### src/rtl/branch_resolve_unit_pkg.sv
// Shared CPU definitions for the ID-stage branch resolution logic.
// Holds widths, outcome-class encodings and the resolver FSM states.
package pkg_cpu_defs;

  localparam int XLEN    = 32;
  localparam int PC_STEP = 4;
  localparam int CNT_W   = 16;

  localparam logic [2:0] CASE_A = 3'd0;
  localparam logic [2:0] CASE_B = 3'd1;
  localparam logic [2:0] CASE_C = 3'd2;
  localparam logic [2:0] CASE_D = 3'd3;
  localparam logic [2:0] CASE_E = 3'd4;

  typedef enum logic {
    ST_IDLE,
    ST_HELD
  } bru_state_e;

  function automatic logic is_mispred(input logic [2:0] c);
    return (c == CASE_B) || (c == CASE_C) || (c == CASE_D);
  endfunction

endpackage

### src/rtl/branch_resolve_unit_sat_counter.sv
// Saturating up-counter used for the branch debug statistics.
// Sticks at all-ones instead of wrapping.
module bru_sat_counter #(
  parameter int W = 16
) (
  input  logic         clk,
  input  logic         rst,
  input  logic         inc,
  output logic [W-1:0] cnt
);

  logic [W-1:0] cnt_q;
  logic [W-1:0] cnt_d;

  always_comb begin
    cnt_d = cnt_q;
    if (inc && (cnt_q != '1)) begin
      cnt_d = cnt_q + W'(1);
    end
  end

  always_ff @(posedge clk or posedge rst) begin
    if (rst) begin
      cnt_q <= '0;
    end else begin
      cnt_q <= cnt_d;
    end
  end

  assign cnt = cnt_q;

endmodule

### src/rtl/branch_resolve_unit.sv
// ID-stage branch resolver: checks the BTB guess against the decoder,
// redirects fetch and trains the BTB once per mispredicted instruction.
module branch_resolve_unit #(
  parameter int XLEN    = pkg_cpu_defs::XLEN,
  parameter int PC_STEP = pkg_cpu_defs::PC_STEP,
  parameter int CNT_W   = pkg_cpu_defs::CNT_W
) (
  input  logic             clk,
  input  logic             rst,
  input  logic             if_valid,
  input  logic             stall,
  input  logic [XLEN-1:0]  pc_if,
  input  logic             btb_hit,
  input  logic [XLEN-1:0]  btb_pred_pc,
  input  logic             id_is_bj,
  input  logic             id_taken,
  input  logic [XLEN-1:0]  id_target,
  output logic             btb_ren,
  output logic             btb_wen,
  output logic [XLEN-1:0]  btb_upd_pc,
  output logic [XLEN-1:0]  btb_upd_target,
  output logic             redirect,
  output logic [XLEN-1:0]  redirect_pc,
  output logic             flush_if,
  output logic [CNT_W-1:0] bj_cnt,
  output logic [CNT_W-1:0] mp_cnt
);
  import pkg_cpu_defs::*;

  logic            id_valid_q, id_valid_d;
  logic            hit_q, hit_d;
  logic [XLEN-1:0] pc_id_q, pc_id_d;
  logic [XLEN-1:0] pred_q, pred_d;

  bru_state_e      state_q, state_d;
  logic            hold_wen_q, hold_wen_d;
  logic [XLEN-1:0] hold_pc_q, hold_pc_d;
  logic [XLEN-1:0] hold_tgt_q, hold_tgt_d;

  logic [2:0]      cls;
  logic            bj_taken;
  logic            mispred;
  logic            live_wen;
  logic [XLEN-1:0] live_pc;

  logic            rd_w;
  logic            wen_w;
  logic [XLEN-1:0] rpc_w;
  logic [XLEN-1:0] tgt_w;

  always_comb begin
    bj_taken = id_is_bj & id_taken;
    cls      = CASE_E;
    unique case (1'b1)
      hit_q & bj_taken & (id_target == pred_q): cls = CASE_A;
      hit_q & bj_taken & (id_target != pred_q): cls = CASE_B;
      hit_q & !bj_taken:                        cls = CASE_C;
      !hit_q & bj_taken:                        cls = CASE_D;
      default:                                  cls = CASE_E;
    endcase
    mispred  = id_valid_q & is_mispred(cls);
    live_wen = (cls == CASE_B) || (cls == CASE_D);
    live_pc  = (cls == CASE_C) ? pc_id_q + XLEN'(PC_STEP)
                               : id_target;
  end

  // A decision seen under stall is parked so it fires once on release.
  always_comb begin
    state_d    = state_q;
    hold_wen_d = hold_wen_q;
    hold_pc_d  = hold_pc_q;
    hold_tgt_d = hold_tgt_q;
    rd_w       = 1'b0;
    wen_w      = 1'b0;
    rpc_w      = live_pc;
    tgt_w      = id_target;
    unique case (state_q)
      ST_IDLE: begin
        if (mispred && stall) begin
          state_d    = ST_HELD;
          hold_wen_d = live_wen;
          hold_pc_d  = live_pc;
          hold_tgt_d = id_target;
        end else if (mispred) begin
          rd_w  = 1'b1;
          wen_w = live_wen;
        end
      end
      ST_HELD: begin
        if (!stall) begin
          rd_w    = 1'b1;
          wen_w   = hold_wen_q;
          rpc_w   = hold_pc_q;
          tgt_w   = hold_tgt_q;
          state_d = ST_IDLE;
        end
      end
      default: state_d = ST_IDLE;
    endcase
  end

  always_comb begin
    id_valid_d = id_valid_q;
    hit_d      = hit_q;
    pc_id_d    = pc_id_q;
    pred_d     = pred_q;
    if (rd_w) begin
      id_valid_d = 1'b0;
    end else if (!stall) begin
      id_valid_d = if_valid;
      hit_d      = btb_hit;
      pc_id_d    = pc_if;
      pred_d     = btb_pred_pc;
    end
  end

  always_ff @(posedge clk or posedge rst) begin
    if (rst) begin
      id_valid_q <= 1'b0;
      hit_q      <= 1'b0;
      pc_id_q    <= '0;
      pred_q     <= '0;
      state_q    <= ST_IDLE;
      hold_wen_q <= 1'b0;
      hold_pc_q  <= '0;
      hold_tgt_q <= '0;
    end else begin
      id_valid_q <= id_valid_d;
      hit_q      <= hit_d;
      pc_id_q    <= pc_id_d;
      pred_q     <= pred_d;
      state_q    <= state_d;
      hold_wen_q <= hold_wen_d;
      hold_pc_q  <= hold_pc_d;
      hold_tgt_q <= hold_tgt_d;
    end
  end

  assign btb_ren        = if_valid & ~stall;
  assign redirect       = rd_w;
  assign flush_if       = rd_w;
  assign redirect_pc    = rd_w ? rpc_w : '0;
  assign btb_wen        = wen_w;
  assign btb_upd_pc     = wen_w ? pc_id_q : '0;
  assign btb_upd_target = wen_w ? tgt_w : '0;

  // A redirect fires exactly when a mispredicted instruction leaves ID.
  bru_sat_counter #(.W(CNT_W)) u_bj_cnt (
    .clk (clk),
    .rst (rst),
    .inc (id_valid_q & ~stall & id_is_bj),
    .cnt (bj_cnt)
  );

  bru_sat_counter #(.W(CNT_W)) u_mp_cnt (
    .clk (clk),
    .rst (rst),
    .inc (rd_w),
    .cnt (mp_cnt)
  );

endmodule

### config.mk
export PLATFORM = asap7
export DESIGN_NAME = branch_resolve_unit
export DESIGN_NICKNAME = d
export VERILOG_FILES = /design/src/rtl/branch_resolve_unit_pkg.sv /design/src/rtl/branch_resolve_unit_sat_counter.sv /design/src/rtl/branch_resolve_unit.sv
export SDC_FILE = /design/constraint.sdc
export NUM_CORES = 1
export LEC_CHECK = 0
export ABC_AREA = 1
export BUFFER_PORTS_ARGS = -buffer_cell BUFx3_ASAP7_75t_R
export CAP_MARGIN = 20
export CORE_ASPECT_RATIO = 1.2
export CORE_UTILIZATION = 30
export CORNER = WC
export DETAILED_ROUTE_END_ITERATION = 6
export SYNTH_ARGS = -nofsm -noshare
export SYNTH_HDL_FRONTEND = slang
export SYNTH_SLANG_ARGS = --single-unit
### constraint.sdc
# times in ps, capacitances in fF
create_clock -name clk -period 2460 [get_ports clk]
set_input_delay 246 -clock clk [delete_from_list [all_inputs] [get_ports clk]]
set_output_delay 246 -clock clk [all_outputs]
set_load 1 [all_outputs]
==> reports/results.tsv, run 1 <==
stage	metric	value	unit
outcome	status	finished, final reports clean	
setup_path	critical path fanouts, max	46	
flow_run	number of max-cap violations	0	
cells_and_area	# nets final	1744	
timing	worst-margin pin slew	262	ps
floorplan	die height	27.8	µm
route	Vias	12300	
placement	dpl ws	1330	ps
cells_and_area	fill count	2734	
setup_path	Critical Path Sink Type	output pin	
timing	Slew headroom	0.180	
power	Pleak	2170	nW
route	DRC	0	
cts	CTS Buffer Depth	2	
cts	post-CTS sizing	0	
power	P_sw	103	µW
timing	Fmax achieved	888	MHz
route	DR WL/cell	2.43	µm
timing	post-route clock period utilization	0.458	
synth	Cells after Synth	1280	
setup_path	worst-path cell chain	BUFx3, AND2x2, NOR2x1, BUFx5, NOR2x1, INVx1, AOI21x1, NOR2x1, INVx1, OAI22x1, BUFx3	
grt	GRT Util Overall	0.0841	
cts	Clock Latency Late Sink	122	ps
setup_path	Worst EP arrival	880	ps
cts	Reg clk slew, reported paths	20	ps
placement	Post-DP Area	194	µm²
min_path	Worst Hold Class	flop to flop	
power	Clk pwr share	0.247	
placement	placed cell count	1812	
setup_path	slowest stage delay, CP	141	ps
cells_and_area	finished layout cell area	201	µm²
cells_and_area	antenna cells	0	
cts	total CTS buffers	17	
route	Starting DRT DRC Count	187	
cells_and_area	fin util	0.366	
placement	Post-DP HPWL	3430	µm
route	Vias/cell	6.66	
cts	Clock Root Buffer	BUFx8	
power	Max VDD drop	0.521	mV
floorplan	IO Pins	235	
grt	vias in the first global route	11400	
placement	Buffers on Ports	234	
floorplan	Die Wd	23.5	µm
setup_path	most used cell, CP	NOR2x1	
grt	total grt overflow	0	
timing	Final Setup Violations	0	
cells_and_area	fin cells	1844	
synth	Top FF cell, synth	DFFASRHQNx1	
power	Gate power share	0.397	
floorplan	die area	652	µm²
cts	setup bufs post-CTS	0	
timing	Final Critical Period	1126	ps
power	Sw Share	0.358	
placement	Final GP Congestion	0.556	
cells_and_area	share of cells above drive strength 1	0.265	
synth	YS warnings	1	
timing	fin worst setup slack	1334	ps
grt	largest net degree at the start of global routing	91	
timing	final hold violations	0	
power	P per Cell Area	1430	mW/mm²
synth	Distinct cells, synth	34	
synth	Mean Syn Cell Area	0.130	µm²
floorplan	Initial Util	0.302	
setup_path	Critical Path Start Type	input port	
floorplan	Core ar.	550	µm²
setup_path	Slowest cell on crit path	INVx1	
synth	sequential fraction of the synthesis area	0.374	
cts	CTS Hold Bufs	0	
timing	TNS Setup	0	ps
cts	CTS tree	built	
timing	Fin Clk Skew	14.8	ps
cells_and_area	Area Overhead vs Synth	21.1	%
cells_and_area	commonest non-fill, non-tap cells in the layout	BUFx3, INVx1, NOR2x1	
grt	first-pass GRT wire length	6660	µm
power	Reg power frac	0.355	
route	drt pass-1 iters	4	
setup_path	Crit path required time	2214	ps
cts	CTS H-Tree Depth	4	
cts	# clock sinks	164	
timing	RSZ-0062 raised after global routing	no	
floorplan	# rows	95	
cells_and_area	commonest non-fill, non-tap cell in the layout	BUFx3	
synth	Syn Std Cell Area	166	µm²
route	Post-DRT Antenna Nets	0	
synth	post-synthesis async set-or-reset flop share	1.00	
power	Tot Pwr	288	µW
setup_path	CP Class	input port to output pin	
power	Int Power	183	µW
timing	final hold slack	94.9	ps
timing	Final Max Slew Viols	0	
route	routed wire length	4480	µm
synth	Seq cells post-synth	164	
synthesized netlist by cell type (10+ instances only):
library cell | n | area, µm²
INVx1 | 209 | 9.14
AND2x2 | 65 | 5.69
NOR2x1 | 189 | 16.5
DFFASRHQNx1 | 164 | 62.2
BUFx2 | 34 | 2.48
AO21x1 | 115 | 10.1
OA21x2 | 10 | 1.02
AOI21x1 | 71 | 8.28
OAI22x1 | 10 | 1.46
BUFx3 | 22 | 1.92
OAI21x1 | 156 | 18.2
NAND2x1 | 73 | 6.39
XOR2x2 | 58 | 9.30
AO22x1 | 21 | 2.76
AND3x1 | 29 | 2.54
power groups by stage:
stage | logic [mW] | clock network, mW | registers (mW)
after floorplan | 0.0926 | 0 | 0.101
after global routing | 0.121 | 0.0747 | 0.104
after detailed placement | 0.115 | 0 | 0.103
final | 0.114 | 0.0712 | 0.102
after global placement | 0.114 | 0 | 0.103
after CTS | 0.115 | 0.0724 | 0.102
state kept, by name, summed over array words and instances (netlist names):
register / cells
hit_q: 1
hold_pc_q: 32
hold_tgt_q: 32
hold_wen_q: 1
id_valid_q: 1
pc_id_q: 32
pred_q: 32
state_q: 1
u_bj_cnt.cnt: 16
u_mp_cnt.cnt: 16
worst max-delay path: cells and delay by family:
kind	cells	cell delay [ps]
buffers and inverters	5	319
and+or+nand+nor	4	220
AOI/OAI and AO/OA	2	87
per-layer routing:
layer	part of all wire	vias up	routed length, µm	global-route usage
M1	-	4586	-	-
M2	0.37	6911	1670	0.180
M3	0.51	645	2280	0.176
M4	0.082	137	368	0.0329
M5	0.036	0	160	0.0219
M6	0	0	0	0
M7	0	-	0	0
cell type report:
class                           count  area [µm²]  area share
Tie cell                          164        7.17      0.0357
Tap cell                          190        5.54      0.0275
Inverter                          211        9.32      0.0463
Clock inverter                     10       0.875     0.00435
Clock buffer                       22        6.11      0.0304
Multi-Input combinational cell    834        88.0       0.437
Timing Repair Buffer              249        22.0       0.109
Sequential cell                   164        62.2       0.309
path summary, 6_finish.rpt:
kind / startpoint / to / slack [ps] / cells after the start
max in group asynchronous: rst / u_mp_cnt.cnt[7] / 2046 / 3
max: id_is_bj / redirect_pc[21] / 1334 / 11
min reg2reg: u_bj_cnt.cnt[8] / u_bj_cnt.cnt[8] / 95 / 1
min: u_bj_cnt.cnt[8] / u_bj_cnt.cnt[8] / 95 / 1
min in group asynchronous: rst / pc_id_q[19] / 175 / 2
max reg2reg: pred_q[12] / hold_tgt_q[11] / 1713 / 11
cells by family (layout without fill, tap and decap cells):
family,Yosys count,in the layout,share of synthesized area
AO/OA/AOI/OAI,387,387,0.256
XOR/XNOR,70,70,0.0679
buffers and inverters,281,492,0.0954
flip-flops,164,164,0.374
other,1,164,0.000263
AND/OR/NAND/NOR,377,377,0.206
Power figures use the tool's default switching activity.
==> inputs of run 2 (changes only) <==
==> constraint.sdc (replaced) <==
# times in ps, capacitances in fF
create_clock -name clk -period 930 [get_ports clk]
set_input_delay 93 -clock clk [delete_from_list [all_inputs] [get_ports clk]]
set_output_delay 93 -clock clk [all_outputs]
set_load 1 [all_outputs]
==> run 2 against run 1 <==
- die area did not move
- worst setup slack worse by 1300 ps
- non-clock buffer count up 51
- clock skew is 6.0 ps lower
==> reports/results.tsv, run 2 (synthesis gave the netlist of run 1 again) <==
stage	metric	value	unit	change
setup_path	worst reg-to-reg setup slack	250	ps	-1463 ps
cts	Clock Latency Late Sink	117	ps	-5 ps
timing	Final Max Slew Viols	0		unchanged
timing	TNS Setup	0	ps	unchanged
cells_and_area	fill count	2748		+0.51%
setup_path	CP Class	flop to output pin		
route	Vias/cell	6.71		+0.72%
cells_and_area	commonest non-fill, non-tap cell in the layout	BUFx3		
setup_path	Slowest cell on crit path	INVx1		
setup_path	slowest stage delay, CP	111	ps	-30 ps
setup_path	R2R Path End	pred_q[23]		
placement	Post-DP HPWL	3630	µm	+5.8%
timing	Slew headroom	0.132		-0.0483
setup_path	Critical Path Sink Type	output pin		
timing	Fmax achieved	1180	MHz	
cts	CTS Hold Bufs	44		+44
grt	vias in the first global route	11800		+4.1%
min_path	Hold Path Origin	pc_if[21]		
setup_path	R2R Path Start	pred_q[9]		
min_path	worst hold stages	3		+2
placement	Final GP Congestion	0.562		+1.0%
cts	# clock sinks	164		unchanged
floorplan	die height	27.8	µm	unchanged
floorplan	Initial Util	0.302		unchanged
setup_path	Crit path required time	837	ps	-1377 ps
placement	Post-DP Area	194	µm²	+0.14%
cells_and_area	finished layout cell area	205	µm²	+1.9%
route	Vias	12700		+3.5%
timing	Fin Clk Skew	8.84	ps	-5.97 ps
power	P per Cell Area	3720	mW/mm²	+160%
cells_and_area	commonest non-fill, non-tap cells in the layout	BUFx3, INVx1, NOR2x1		
power	Pleak	2220	nW	+2.4%
timing	final hold slack	5.09	ps	-89.9 ps
floorplan	IO Pins	235		unchanged
timing	Final Critical Period	847	ps	
cts	setup bufs post-CTS	0		unchanged
route	routed wire length	4680	µm	+4.4%
grt	largest net degree at the start of global routing	91		unchanged
setup_path	Worst EP arrival	754	ps	-126 ps
floorplan	die area	652	µm²	unchanged
outcome	status	finished, final reports clean		
flow_run	number of max-cap violations	0		unchanged
cells_and_area	antenna cells	0		unchanged
cells_and_area	Area Overhead vs Synth	23.5	%	
timing	post-route clock period utilization	0.911		
min_path	Worst Hold Class	input port to flop		
route	DR WL/cell	2.47	µm	+1.6%
cts	CTS tree	built		
setup_path	worst reg2reg path depth	11		unchanged
route	drt pass-1 iters	5		+1
cts	post-CTS sizing	0		unchanged
cts	Reg clk slew, reported paths	20	ps	about the same
power	Tot Pwr	763	µW	+160%
setup_path	Top delay family on crit path	buffers and inverters		
timing	final hold violations	0		unchanged
route	DRC	0		unchanged
min_path	Hold Path End	pc_id_q[21]		
timing	RSZ-0062 raised after global routing	no		
cts	CTS Buffer Depth	2		unchanged
power	Max VDD drop	1.88	mV	+260%
setup_path	Critical Path Start Type	flop		
floorplan	# rows	95		unchanged
placement	Buffers on Ports	234		unchanged
timing	worst-margin pin slew	278	ps	+15.5 ps
timing	Final Setup Violations	0		unchanged
setup_path	worst-path cell chain	XOR2x2, NAND2x1, NOR2x1, NAND2x1, NOR2x1, NAND2x1, AOI21x1, NOR2x1, BUFx2, INVx1, OAI21x1, BUFx3		
floorplan	Die Wd	23.5	µm	unchanged
cts	CTS H-Tree Depth	4		unchanged
setup_path	critical path buffer and inverter count	3		-2
grt	GRT Util Overall	0.0878		+0.00366
grt	total grt overflow	0		unchanged
grt	first-pass GRT wire length	6970	µm	+4.6%
cts	Clock Root Buffer	BUFx8		
floorplan	Core ar.	550	µm²	unchanged
cts	total CTS buffers	17		unchanged
cells_and_area	fin util	0.373		+0.00708
cells_and_area	share of cells above drive strength 1	0.287		+0.0220
route	Starting DRT DRC Count	227		+21%
route	Post-DRT Antenna Nets	0		unchanged
setup_path	critical path fanouts, max	21		-54%
cells_and_area	# nets final	1795		+2.9%
-- run 2: stage by stage --
step	cells	worst slack [ps]
finish	1895	82.6
global route	1895	45.7
floorplan	1443	50.2
global placement	1815	201
CTS	1891	78.6
detailed placement	1815	194
-- run 2: area by class of cell --
class	count	area, µm²	area share
repair buffers	300	25.8	0.126
inverters	211	9.32	0.0454
multi-input cells	834	88.0	0.429
well taps	190	5.54	0.0270
clock inverters	10	1.06	0.00519
tie cells	164	7.17	0.0350
clock buffers	22	6.04	0.0294
flip-flops and latches	164	62.2	0.303
-- run 2: tightest hold or removal path, stage by stage --
cell and delay [ps]:
BUFx3 21, INVx1 16, OAI21x1 14
-- run 2: report_power, final --
group	switching, mW	total (mW)	internal [mW]
Combinational	0.158	0.305	0.145
Clock	0.0748	0.187	0.112
Sequential	0.0437	0.271	0.227
Total	0.277	0.763	0.484
-- run 2: how the worst max path moves through the flow --
stage | cells past startpoint | from | slack [ps] | endpoint
global placement | 13 | id_target[1] | 201 | redirect_pc[16]
finish | 12 | pred_q[9] | 83 | redirect_pc[31]
detailed placement | 13 | id_target[1] | 194 | redirect_pc[16]
CTS | 12 | pred_q[9] | 79 | redirect_pc[31]
global route | 12 | pred_q[9] | 46 | redirect_pc[31]
floorplan | 1 | rst | 50 | hit_q
-- run 2: per-layer routing --
metal	up-vias	wire, µm	track usage
M7	-	0	0
M6	0	0	0
M5	6	238	0.0321
M4	154	377	0.0307
M3	676	2430	0.188
M2	7182	1630	0.177
M1	4691	-	-
